File: config.mk
export PLATFORM = ihp-sg13g2
export DESIGN_NAME = sync_debounce_edge
export DESIGN_NICKNAME = d
export VERILOG_FILES = /design/src/rtl/sync_debounce_edge.sv
export SDC_FILE = /design/constraint.sdc
export NUM_CORES = 1
export LEC_CHECK = 0
export BUFFER_PORTS_ARGS = -buffer_cell sg13g2_buf_2
export CORE_AREA = 18 18 81 84
export CTS_CLUSTER_SIZE = 4
export DETAILED_ROUTE_END_ITERATION = 10
export DIE_AREA = 0 0 99 102
export GPL_TIMING_DRIVEN = 1
export HOLD_SLACK_MARGIN = 0.02
export SLEW_MARGIN = 5
export SYNTH_ARGS = -nofsm -noshare
export SYNTH_HDL_FRONTEND = slang
export SYNTH_SLANG_ARGS = --single-unit
File: constraint.sdc
create_clock -name clk -period 1.6 [get_ports clk]
set_input_delay 0.24 -clock clk [delete_from_list [all_inputs] [get_ports clk]]
set_output_delay 0.24 -clock clk [all_outputs]
set_load 0.005 [all_outputs]
File: src/rtl/sync_debounce_edge.sv
// ---------------------------------------------------------------------------
// sync_debounce_edge
//
// Debounces an already-synchronized level and reports accepted transitions.
// A new input value must be sampled on STABLE consecutive rising edges before
// it is accepted. Shorter runs are discarded as glitches. Each accepted
// transition produces a one-cycle rise/fall strobe and bumps a wrapping
// event counter.
//
// Parameters:
//   STABLE   consecutive identical samples needed to accept a transition (>= 2)
//   CNT_W    width of edge_cnt
//
// Ports:
//   clk       in   system clock, all logic on the rising edge
//   rst       in   synchronous active-high reset (highest priority)
//   sig_in    in   synchronized input level
//   cnt_clr   in   synchronous clear of edge_cnt (an edge in the same cycle
//                  still counts, leaving edge_cnt = 1)
//   level     out  debounced level, registered
//   rise      out  one-cycle strobe on an accepted 0->1 transition
//   fall      out  one-cycle strobe on an accepted 1->0 transition
//   edge_cnt  out  accepted-transition count, wraps modulo 2^CNT_W
//   busy      out  high while a transition is being qualified
// ---------------------------------------------------------------------------
module sync_debounce_edge #(
    parameter int STABLE = 4,
    parameter int CNT_W  = 8
) (
    input  logic             clk,
    input  logic             rst,
    input  logic             sig_in,
    input  logic             cnt_clr,
    output logic             level,
    output logic             rise,
    output logic             fall,
    output logic [CNT_W-1:0] edge_cnt,
    output logic             busy
);

    localparam int QW = $clog2(STABLE + 1);

    localparam logic [1:0] LOW      = 2'd0;
    localparam logic [1:0] RISE_CHK = 2'd1;
    localparam logic [1:0] HIGH     = 2'd2;
    localparam logic [1:0] FALL_CHK = 2'd3;

    // The entry edge loads q_cnt = 1. The transition is accepted on the edge
    // that sees q_cnt = STABLE-1, which is the STABLE-th matching sample.
    localparam logic [QW-1:0] Q_ZERO = '0;
    localparam logic [QW-1:0] Q_ONE  = QW'(1);
    localparam logic [QW-1:0] Q_LAST = QW'(STABLE - 1);

    localparam logic [CNT_W-1:0] CNT_ONE = CNT_W'(1);

    logic [1:0]    state;
    logic [1:0]    state_nxt;
    logic [QW-1:0] q_cnt;
    logic [QW-1:0] q_nxt;
    logic          acc_rise;
    logic          acc_fall;

    // Next-state logic.
    always_comb begin
        // NOTE: every variable assigned here gets a default first, so no path
        // leaves it unassigned and no latch is inferred.
        state_nxt = state;
        q_nxt     = q_cnt;
        acc_rise  = 1'b0;
        acc_fall  = 1'b0;

        case (state)
            LOW: begin
                if (sig_in) begin
                    state_nxt = RISE_CHK;
                    q_nxt     = Q_ONE;
                end
            end

            RISE_CHK: begin
                if (!sig_in) begin
                    // Glitch: drop back without a strobe or a count.
                    state_nxt = LOW;
                    q_nxt     = Q_ZERO;
                end else if (q_cnt == Q_LAST) begin
                    state_nxt = HIGH;
                    q_nxt     = Q_ZERO;
                    acc_rise  = 1'b1;
                end else begin
                    q_nxt = q_cnt + Q_ONE;
                end
            end

            HIGH: begin
                if (!sig_in) begin
                    state_nxt = FALL_CHK;
                    q_nxt     = Q_ONE;
                end
            end

            FALL_CHK: begin
                if (sig_in) begin
                    state_nxt = HIGH;
                    q_nxt     = Q_ZERO;
                end else if (q_cnt == Q_LAST) begin
                    state_nxt = LOW;
                    q_nxt     = Q_ZERO;
                    acc_fall  = 1'b1;
                end else begin
                    q_nxt = q_cnt + Q_ONE;
                end
            end

            default: begin
                state_nxt = LOW;
                q_nxt     = Q_ZERO;
            end
        endcase
    end

    // State, qualification counter and registered outputs.
    always_ff @(posedge clk) begin
        // NOTE: sequential state uses non-blocking assignments only, so every
        // register samples values from before this edge regardless of order.
        if (rst) begin
            state    <= LOW;
            q_cnt    <= Q_ZERO;
            level    <= 1'b0;
            rise     <= 1'b0;
            fall     <= 1'b0;
            edge_cnt <= '0;
        end else begin
            state <= state_nxt;
            q_cnt <= q_nxt;
            rise  <= acc_rise;
            fall  <= acc_fall;

            if (acc_rise) begin
                level <= 1'b1;
            end else if (acc_fall) begin
                level <= 1'b0;
            end

            // Clear takes effect first, then the same-cycle edge is counted.
            if (cnt_clr) begin
                edge_cnt <= (acc_rise || acc_fall) ? CNT_ONE : '0;
            end else if (acc_rise || acc_fall) begin
                edge_cnt <= edge_cnt + CNT_ONE;
            end
        end
    end

    // Decoded straight from the state register; no path from sig_in.
    assign busy = (state == RISE_CHK) || (state == FALL_CHK);

endmodule
File: ihp-sg13g2_excerpts/config.mk
# Some lines of ihp-sg13g2/config.mk
# The design's config.mk overrides what is set with ?=.
export DONT_USE_CELLS += \
sg13g2_lgcp_1 \
sg13g2_sighold \
sg13g2_slgcp_1 \
sg13g2_dfrbp_2
export IO_PLACER_V ?= Metal2
export IO_PLACER_H ?= Metal3
export CORE_MARGIN ?= 17.5
export PLACE_DENSITY ?= 0.65
export MIN_ROUTING_LAYER    ?= Metal2
export MAX_ROUTING_LAYER    ?= Metal5
File: ihp-sg13g2_excerpts/tech.lef
# Some lines of ihp-sg13g2/lef/sg13g2_tech.lef
LAYER Metal2
  TYPE ROUTING ;
  DIRECTION VERTICAL ;
  PITCH 0.48 ;
  WIDTH 0.20 ;
END Metal2
LAYER Metal3
  TYPE ROUTING ;
  DIRECTION HORIZONTAL ;
  PITCH 0.42 ;
  WIDTH 0.20 ;
END Metal3
LAYER Metal4
  TYPE ROUTING ;
  DIRECTION VERTICAL ;
  PITCH 0.48 ;
  WIDTH 0.20 ;
END Metal4
LAYER Metal5
  TYPE ROUTING ;
  DIRECTION HORIZONTAL ;
  PITCH 0.42 ;
  WIDTH 0.20 ;
END Metal5
# Some lines of ihp-sg13g2/lef/sg13g2_stdcell.lef
SITE CoreSite
  CLASS CORE ;
  SIZE 0.48 BY 3.78 ;
END CoreSite
File: ihp-sg13g2_excerpts/setRC.tcl
# Some lines of ihp-sg13g2/setRC.tcl
# Resistance in kohm and capacitance in pF, per um of wire. Final timing uses extracted values instead.
set_layer_rc -layer Metal2 -resistance 2.53519E-03 -capacitance 1.69121E-04
set_layer_rc -layer Metal3 -resistance 1.54329E-03 -capacitance 1.82832E-04
set_layer_rc -layer Metal4 -resistance 6.31424E-04 -capacitance 1.66454E-04
set_layer_rc -layer Metal5 -resistance 6.84051E-04 -capacitance 8.57431E-05
set_wire_rc -signal -resistance 2.07259E-03 -capacitance 1.73072E-04
set_wire_rc -clock -resistance 2.48603E-03 -capacitance 1.44812E-04
File: ihp-sg13g2_excerpts/cells.lib
/* Excerpt of the cell library that the flow read, with its values unchanged. Cells: for some kinds
   of gate, the type with the most instances after synthesis (run 1). It also covers part of the
   worst setup path after synthesis (run 1). Some of that path's arcs have their delay table, with
   only the index points near the path's slews and loads. Where several tables fit an arc's edges,
   the slowest sets its delay; tables that set no delay on this path are left out. Everything else
   is left out. */
/* ihp-sg13g2/lib/sg13g2_stdcell_typ_1p20V_25C.lib */
library (sg13g2_stdcell_typ_1p20V_25C) {
  delay_model : table_lookup;
  capacitive_load_unit (1,pf);
  leakage_power_unit : "1pW";
  time_unit : "1ns";
  voltage_unit : "1V";
  input_threshold_pct_fall : 50;
  input_threshold_pct_rise : 50;
  nom_temperature : 25;
  nom_voltage : 1.2;
  output_threshold_pct_fall : 50;
  output_threshold_pct_rise : 50;
  slew_lower_threshold_pct_fall : 20;
  slew_lower_threshold_pct_rise : 20;
  slew_upper_threshold_pct_fall : 80;
  slew_upper_threshold_pct_rise : 80;
  operating_conditions (sg13g2_stdcell_typ_1p20V_25C) {
    process : 1;
    temperature : 25;
    voltage : 1.2;
  }
  lu_table_template (TIMING_DELAY_7x7ds1) {
    variable_1 : input_net_transition;
    variable_2 : total_output_net_capacitance;
  }
  cell (sg13g2_a21oi_1) {
    area : 9.072;
    cell_leakage_power : 114.477;
    pin (Y) {
      direction : "output";
      function : "!((A1*A2)+B1)";
    }
    pin (A1) {
      direction : "input";
      capacitance : 0.00301392;
    }
    pin (A2) {
      direction : "input";
      capacitance : 0.00304949;
    }
    pin (B1) {
      direction : "input";
      capacitance : 0.00287829;
    }
  }
  cell (sg13g2_dfrbpq_1) {
    area : 48.9888;
    cell_leakage_power : 510.516;
    pin (Q) {
      direction : "output";
      function : "IQ";
      timing () {
        related_pin : "CLK";
        timing_sense : non_unate;
        timing_type : rising_edge;
        cell_rise (TIMING_DELAY_7x7ds1) {
          index_1 ("0.0186, 0.0966");
          index_2 ("0.001, 0.0234");
          values ( \
            "0.156312, 0.221556", \
            "0.193883, 0.259702" \
          );
        }
      }
    }
    pin (CLK) {
      direction : "input";
      capacitance : 0.00276968;
    }
    pin (D) {
      direction : "input";
      capacitance : 0.00141962;
    }
    pin (RESET_B) {
      direction : "input";
      capacitance : 0.00508666;
    }
    ff (IQ,IQN) {
      clear : "RESET_B'";
      clocked_on : "CLK";
      next_state : "D";
    }
  }
  cell (sg13g2_mux2_1) {
    area : 18.144;
    pin (X) {
      direction : "output";
      function : "(!S*A0)+(S*A1)";
      timing () {
        related_pin : "S";
        timing_sense : negative_unate;
        timing_type : combinational;
        when : "(A0 * !A1)";
        cell_fall (TIMING_DELAY_7x7ds1) {
          index_1 ("0.0966, 0.174");
          index_2 ("0.001, 0.0234");
          values ( \
            "0.171992, 0.237997", \
            "0.193266, 0.259153" \
          );
        }
      }
    }
    pin (A0) {
      direction : "input";
      capacitance : 0.00278055;
    }
    pin (A1) {
      direction : "input";
      capacitance : 0.00288461;
    }
    pin (S) {
      direction : "input";
      capacitance : 0.00505031;
    }
  }
  cell (sg13g2_nand2_1) {
    area : 7.2576;
    cell_leakage_power : 81.2456;
    pin (Y) {
      direction : "output";
      function : "!(A*B)";
    }
    pin (A) {
      direction : "input";
      capacitance : 0.00288593;
    }
    pin (B) {
      direction : "input";
      capacitance : 0.00297812;
    }
  }
  cell (sg13g2_nand4_1) {
    area : 10.8864;
    pin (Y) {
      direction : "output";
      function : "!(A*B*C*D)";
      timing () {
        related_pin : "D";
        timing_sense : negative_unate;
        timing_type : combinational;
        cell_fall (TIMING_DELAY_7x7ds1) {
          index_1 ("0.0186, 0.0966, 0.174");
          index_2 ("0.001, 0.0234");
          values ( \
            "0.0829563, 0.26089", \
            "0.108794, 0.289985", \
            "0.1265, 0.313436" \
          );
        }
      }
    }
    pin (A) {
      direction : "input";
      capacitance : 0.00287103;
    }
    pin (B) {
      direction : "input";
      capacitance : 0.00301034;
    }
    pin (C) {
      direction : "input";
      capacitance : 0.00302907;
    }
    pin (D) {
      direction : "input";
      capacitance : 0.00299934;
    }
  }
  cell (sg13g2_nor2_1) {
    area : 7.2576;
    cell_leakage_power : 82.9235;
    pin (Y) {
      direction : "output";
      function : "!(A+B)";
    }
    pin (A) {
      direction : "input";
      capacitance : 0.00304068;
    }
    pin (B) {
      direction : "input";
      capacitance : 0.00291906;
    }
  }
  cell (sg13g2_nor3_2) {
    area : 16.3296;
    pin (Y) {
      direction : "output";
      function : "!(A+B+C)";
      timing () {
        related_pin : "B";
        timing_sense : negative_unate;
        timing_type : combinational;
        cell_rise (TIMING_DELAY_7x7ds1) {
          index_1 ("0.0966, 0.174, 0.3294, 0.6408");
          index_2 ("0.001, 0.0468");
          values ( \
            "0.0892436, 0.298488", \
            "0.103805, 0.324675", \
            "0.121817, 0.374676", \
            "0.144463, 0.459076" \
          );
        }
      }
    }
    pin (A) {
      direction : "input";
      capacitance : 0.00575969;
    }
    pin (B) {
      direction : "input";
      capacitance : 0.0057518;
    }
    pin (C) {
      direction : "input";
      capacitance : 0.00557185;
    }
  }
  cell (sg13g2_xor2_1) {
    area : 14.5152;
    pin (X) {
      direction : "output";
      function : "(A^B)";
      timing () {
        related_pin : "A";
        timing_sense : positive_unate;
        timing_type : combinational;
        when : "!B";
        cell_rise (TIMING_DELAY_7x7ds1) {
          index_1 ("0.0186, 0.0966");
          index_2 ("0.001, 0.0234");
          values ( \
            "0.0718354, 0.20564", \
            "0.108702, 0.241829" \
          );
        }
      }
    }
    pin (A) {
      direction : "input";
      capacitance : 0.00574527;
    }
    pin (B) {
      direction : "input";
      capacitance : 0.00513561;
    }
  }
}
Use of the excerpt's cells after synthesis (run 1)
- cells by type (cell ; count ; area of all instances (sq um)):
    dfrbpq_1 ; 16 ; 783.8
    nor2_1 ; 11 ; 79.8
    nand2_1 ; 7 ; 50.8
    a21oi_1 ; 6 ; 54.4
    nand4_1 ; 3 ; 32.7
    xor2_1 ; 2 ; 29.0
    mux2_1 ; 1 ; 18.1
    nor3_2 ; 1 ; 16.3
    other types (14) ; 39 ; 377.4
    total ; 86 ; 1442.4

Slew, load and delay along the worst setup path after synthesis (run 1)
OpenSTA, ideal clock, no wires.
- path type: reg2reg
- clock arrival at the launching flip-flop: 0.0000 ns
- arcs (cell ; pins ; transitions ; input slew (ns) ; load (pF) ; cell delay (ns) ; output arrival (ns)):
    dfrbpq_1 ; CLK to Q ; rise to rise ; 0.0000 ; 0.0203 ; 0.2035 ; 0.2035
    xor2_1 ; A to X ; rise to rise ; 0.0913 ; 0.0153 ; 0.1914 ; 0.3949
    nand4_1 ; D to Y ; rise to fall ; 0.1556 ; 0.0224 ; 0.2991 ; 0.6941
    nor3_2 ; B to Y ; fall to rise ; 0.2754 ; 0.0051 ; 0.1372 ; 0.8312
    mux2_1 ; S to X ; rise to fall ; 0.0987 ; 0.0014 ; 0.1738 ; 1.0051
- arrival time: 1.0051 ns
- data required time: 1.4783 ns
- slack: 0.4732 ns

==> results_dict.tcl, run 1 <==
set metrics [dict create \
    p_leak_nw 144 \
    power_density_nw_per_um2 418 \
    crit_path_max_fanout 6 \
    tritoncts "done" \
    drtIter0Drc 34 \
    metal4_length_um 14 \
    cts_htree_levels 2 \
    die_w_um 99 \
    boundaryPins 16 \
    antenna_found_initial 0 \
    drtPass1Iterations 4 \
    final.min_clock_period_ns 1.29 \
    dr_total_vias 631 \
    finalHoldViolCount 0 \
    grt_pass1_vias 675 \
    drive_above_1_share_pct 17.5 \
    synth_mux_area_share_pct 1.26 \
    place_area_um2 1680 \
    place_ws_ns 0.239 \
    clock_latency_ns 0.18 \
    max_slew.worst_pin.slew_ns 0.346 \
    synthCells 86 \
    outcome "completed" \
    antenna_cells 0 \
    synth-xor-area-share_pct 7.04 \
    grt_start_max_net_pins 9 \
    numCtsBuffers 5 \
    viasPerCell 5.26 \
    final_common_cell "buf_2" \
    track_usage_pct 3.75 \
    grt_pass1_wl_mm 3.96 \
    fin_nets 126 \
    fmax_mhz 773 \
    dieHeight_um 102 \
    synth_comb_area_leader "simple AND/OR/NAND/NOR gates" \
    wl_mm 2.36 \
    worst_slack_ns 0.306 \
    synth_area_per_cell_um2 16.8 \
    crit_slowest_cell "nand4_1" \
    synth-seq-area-share_pct 54.3 \
    netlist-cell-type-count 22 \
    start_kind "flop" \
    root_buffer "buf_2" \
    post_cts.repair.setup_buffers 0 \
    worstSetupPathType "flop to flop" \
    setup_viol 0 \
    finalCritPeriodShare_pct 80.9 \
    cts_sinks 16 \
    synth_compound_area_share_pct 7.55 \
    initial_core_util_pct 36.0 \
    ys_seq_elements 16 \
    post-route-util_pct 43.0 \
    wl_metal2_mm 1.23 \
    skew_ns 0.00333 \
    slew_headroom_pct 86.2 \
    critPathArrivalTime_ns 1.37 \
    cts-resized-gates 0 \
    ir_drop_uv 2010 \
    dp_hpwl_mm 1.85 \
    drv_fanout 0 \
    top_layer "Metal4" \
    crit_buf_inv 0 \
    path_cells "xor2_1 > nand4_1 > nor3_2 > mux2_1" \
    clk_pin_slew_ns 0.05 \
    wire_per_inst_um 19.7 \
    setup-tns-final_ns 0 \
    rsz0062_at_grt "no" \
    die_area_um2 10100 \
    final_cell_mix "20 x buf_2, 16 x dfrbpq_1, 16 x tiehi" \
    synth-simple-area-share_pct 26.4 \
    gr-total-overflow 0 \
    ys_warn_count 1 \
    min_path_type "input port to flop" \
    cap_violations 0 \
    ctsLongestPathBuffers 2 \
    ff_latch_area_um2 784 \
    numPortBuffers 15 \
    endpoint_kind "flop" \
    worstPathRequired_ns 1.67 \
    slew_violations 0 \
    n_tap_cell 0 \
    drtAntennaViolNets 0 \
    drc_errors 0 \
    placementRows 17 \
    fill_cells 266 \
    multi_input_area_um2 610 \
    gp_congestion 0.470 \
    holdBufCountCts 0 \
    syn_area_um2 1440 \
    cp_slowest_stage_delay_ns 0.37 \
    core_region_area_um2 4010 \
    area_growth_pct 19.6 \
    dr_wl_metal3_mm 1.11 \
    cp_top_family "simple AND/OR/NAND/NOR gates" \
    final_area_um2 1730 \
    power_mw 0.721 \
]
==> cells in the mapped netlist (all sizes together) <==
master  instances  area [um^2]
o21ai           6         54.4
nor4            5         54.4
nand2b          1         9.07
a21oi           6         54.4
mux2            1         18.1
or3             2         25.4
inv             5         27.2
xnor2           5         72.6
and2            2         18.1
xor2            2         29.0
tiehi           1         7.26
and3            1         12.7
buf             2         14.5
nand4           3         32.7
nor2b           4         36.3
nor3            4         43.5
nor2           11         79.8
or2             1         9.07
dfrbpq         16          784
nand2           7         50.8
nand3           1         9.07
==> path summary, 6_finish.rpt <==
| check | from | to | slack (ns) | cells after the start |
|---|---|---|---|---|
| worst max-delay path | state[1]$_SDFFE_PP0P_ | edge_cnt[6]$_SDFFE_PP0P_ | 0.31 | 4 |
| worst min-delay path | rst | level$_SDFFE_PP0P_ | 0.21 | 2 |
| worst max register to register | state[1]$_SDFFE_PP0P_ | edge_cnt[6]$_SDFFE_PP0P_ | 0.31 | 4 |
| worst min register to register | q_cnt[2]$_SDFFE_PP0P_ | q_cnt[2]$_SDFFE_PP0P_ | 0.29 | 2 |
==> metal layers <==
metal,track usage (%),up-vias
Metal5,0,-
Metal4,0,0
Metal3,6.28,8
Metal2,8.98,268
Metal1,-,355
==> kinds of logic after synthesis <==
family / after synthesis
multiplexers: 1
other: 1
AO/OA/AOI/OAI: 12
XOR/XNOR: 7
AND/OR/NAND/NOR: 42
buffers and inverters: 7
flip-flops: 16
==> where the power goes <==
| part | internal, mW | switching, mW |
|---|---|---|
| clock network | 0.0616 | 0.0840 |
| logic | 0.00938 | 0.0177 |
| registers | 0.545 | 0.00363 |
==> state kept, by name, indices dropped and copies added (netlist names) <==
| name | flops |
|---|---|
| q_cnt | 3 |
| rise | 1 |
| level | 1 |
| state | 2 |
| edge_cnt | 8 |
| fall | 1 |
==> cell type report <==
cell class / instances / share of cell area, %
tie: 16 / 6.73
multi-input combinational: 62 / 35.3
clock buffer: 5 / 2.63
timing repair buffer: 16 / 8.31
sequential: 16 / 45.4
inverter: 5 / 1.58
==> metrics by stage <==
stage,instances,hold WS [ns]
floorplan,101,0.261
global placement,115,0.279
detailed placement,115,0.277
CTS,120,0.206
global route,120,0.200
finish,120,0.212
Power figures use the tool's default switching activity.
==> inputs of run 2 (changes only) <==
==> constraint.sdc (replaced) <==
create_clock -name clk -period 1.27 [get_ports clk]
set_input_delay 0.1905 -clock clk [delete_from_list [all_inputs] [get_ports clk]]
set_output_delay 0.1905 -clock clk [all_outputs]
set_load 0.005 [all_outputs]
==> results_dict.tcl, run 2 (synthesis results as in run 1) <==
set metrics [dict create \
    die_area_um2 10100 \
    final.min_clock_period_ns 1.06 \
    grt_start_max_net_pins 9 \
    dp_hpwl_mm 1.87 \
    r2r_cells 5 \
    largest_reg_flops 8 \
    slew_violations 0 \
    drtIter0Drc 36 \
    fin_hold_ws_ns 0.165 \
    worstSetupPathType "flop to flop" \
    root_buffer "buf_2" \
    cts-resized-gates 0 \
    skew_ns 0.00524 \
    post_cts.repair.setup_buffers 0 \
    ir_drop_uv 3360 \
    cts_sinks 16 \
    crit_start "state[0]$_SDFFE_PP0P_" \
    finalHoldViolCount 0 \
    min_delay_path_depth 2 \
    max_slew.worst_pin.slew_ns 0.182 \
    largest-register "edge_cnt" \
    drv_fanout 0 \
    reg2reg_from "state[0]$_SDFFE_PP0P_" \
    wire_per_inst_um 19.2 \
    n_tap_cell 0 \
    antenna_found_initial 0 \
    path_cells "nor2b_1 > nand4_1 > buf_1 > nor3_2 > mux2_1" \
    cap_violations 0 \
    grt_use_metal2_pct 9.36 \
    rr_endpoint "edge_cnt[6]$_SDFFE_PP0P_" \
    dp_cells 117 \
    worstPathRequired_ns 1.34 \
    core_region_area_um2 4010 \
    crit_slowest_cell "dfrbpq_1" \
    final_common_cell "buf_2" \
    reg_top3 "edge_cnt (8), q_cnt (3), state (2)" \
    wl_mm 2.34 \
    holdBufCountCts 0 \
    power_density_nw_per_um2 520 \
    metal3_usage_pct 6.02 \
    numPortBuffers 15 \
    drtPass1Iterations 4 \
    grt_pass1_vias 647 \
    clock_latency_ns 0.18 \
    drc_errors 0 \
    boundaryPins 16 \
    slew_headroom_pct 92.7 \
    area_growth_pct 20.6 \
    numCtsBuffers 5 \
    dieHeight_um 102 \
    crit_path_max_fanout 6 \
    grt_busiest_layer "Metal2" \
    grt_pass1_wl_mm 4.03 \
    die_w_um 99 \
    fin_nets 128 \
    critPathArrivalTime_ns 1.13 \
    place_area_um2 1690 \
    gp_congestion 0.470 \
    grt_util_metal4_pct 0 \
    start_kind "flop" \
    p_leak_nw 145 \
    ctsLongestPathBuffers 2 \
    min_path_type "input port to flop" \
    final_cell_mix "20 x buf_2, 16 x dfrbpq_1, 16 x tiehi" \
    antenna_cells 0 \
    rsz0062_at_grt "no" \
    finalCritPeriodShare_pct 83.5 \
    power_mw 0.905 \
    viasPerCell 5.25 \
    placementRows 17 \
    final_area_um2 1740 \
    clk_pin_slew_ns 0.05 \
    setup-tns-final_ns 0 \
    dr_total_vias 640 \
    drtAntennaViolNets 0 \
    stdcell_count 122 \
    fmax_mhz 943 \
    initial_core_util_pct 36.0 \
    cts_htree_levels 2 \
    cp_slowest_stage_delay_ns 0.23 \
    drive_above_1_share_pct 17.2 \
    worstHoldStart "rst" \
    hold_path_end "state[0]$_SDFFE_PP0P_" \
    gr-total-overflow 0 \
    tritoncts "done" \
    outcome "completed" \
    endpoint_kind "flop" \
    setup_viol 0 \
    track_usage_pct 3.77 \
    r2r_slack_ns 0.21 \
]
run 2: changes by cell type in the layout (fill, tap and decap cells not counted):
cell   delta
buf_1     +2
run 2: final cells by class:
cell class                      count  area, um^2
Tie cell                           16         116
Timing Repair Buffer               18         158
Fill cell                         261        2270
Clock buffer                        5        45.4
Sequential cell                    16         784
Multi-Input combinational cell     62         610
Inverter                            5        27.2
run 2: worst max-delay path by stage:
stage                                     endpoint  slack (ns)
after global routing      edge_cnt[6]$_SDFFE_PP0P_        0.14
after floorplan           edge_cnt[6]$_SDFFE_PP0P_        0.14
after CTS                 edge_cnt[6]$_SDFFE_PP0P_        0.20
after detailed placement  edge_cnt[6]$_SDFFE_PP0P_        0.19
final                     edge_cnt[6]$_SDFFE_PP0P_        0.21
after global placement    edge_cnt[6]$_SDFFE_PP0P_        0.22
run 2: critical path, delay by kind of cell (launching register included):
kind / cells / cell delay, ns
simple gates: 3 / 0.39
mux: 1 / 0.17
flops: 1 / 0.23
buf+inv: 1 / 0.15
run 2: routing by layer:
layer   vias to the layer above  wire [um]
Metal1                      363          -
Metal2                      261       1180
Metal3                       16       1100
Metal4                        0         61
Metal5                        -          0
run 2: stage by stage:
| stage | worst slack [ns] | util [%] |
|---|---|---|
| floorplan | 0.143 | - |
| global route | 0.143 | 43.4 |
| CTS | 0.200 | 43.4 |
| detailed placement | 0.187 | 42.3 |
| global placement | 0.222 | 42.3 |
| finish | 0.210 | 43.4 |
run 2: power breakdown:
part,switching [mW],internal [mW]
Sequential,0.00469,0.687
Clock,0.102,0.0776
Combinational,0.0221,0.0123
Total,0.129,0.776
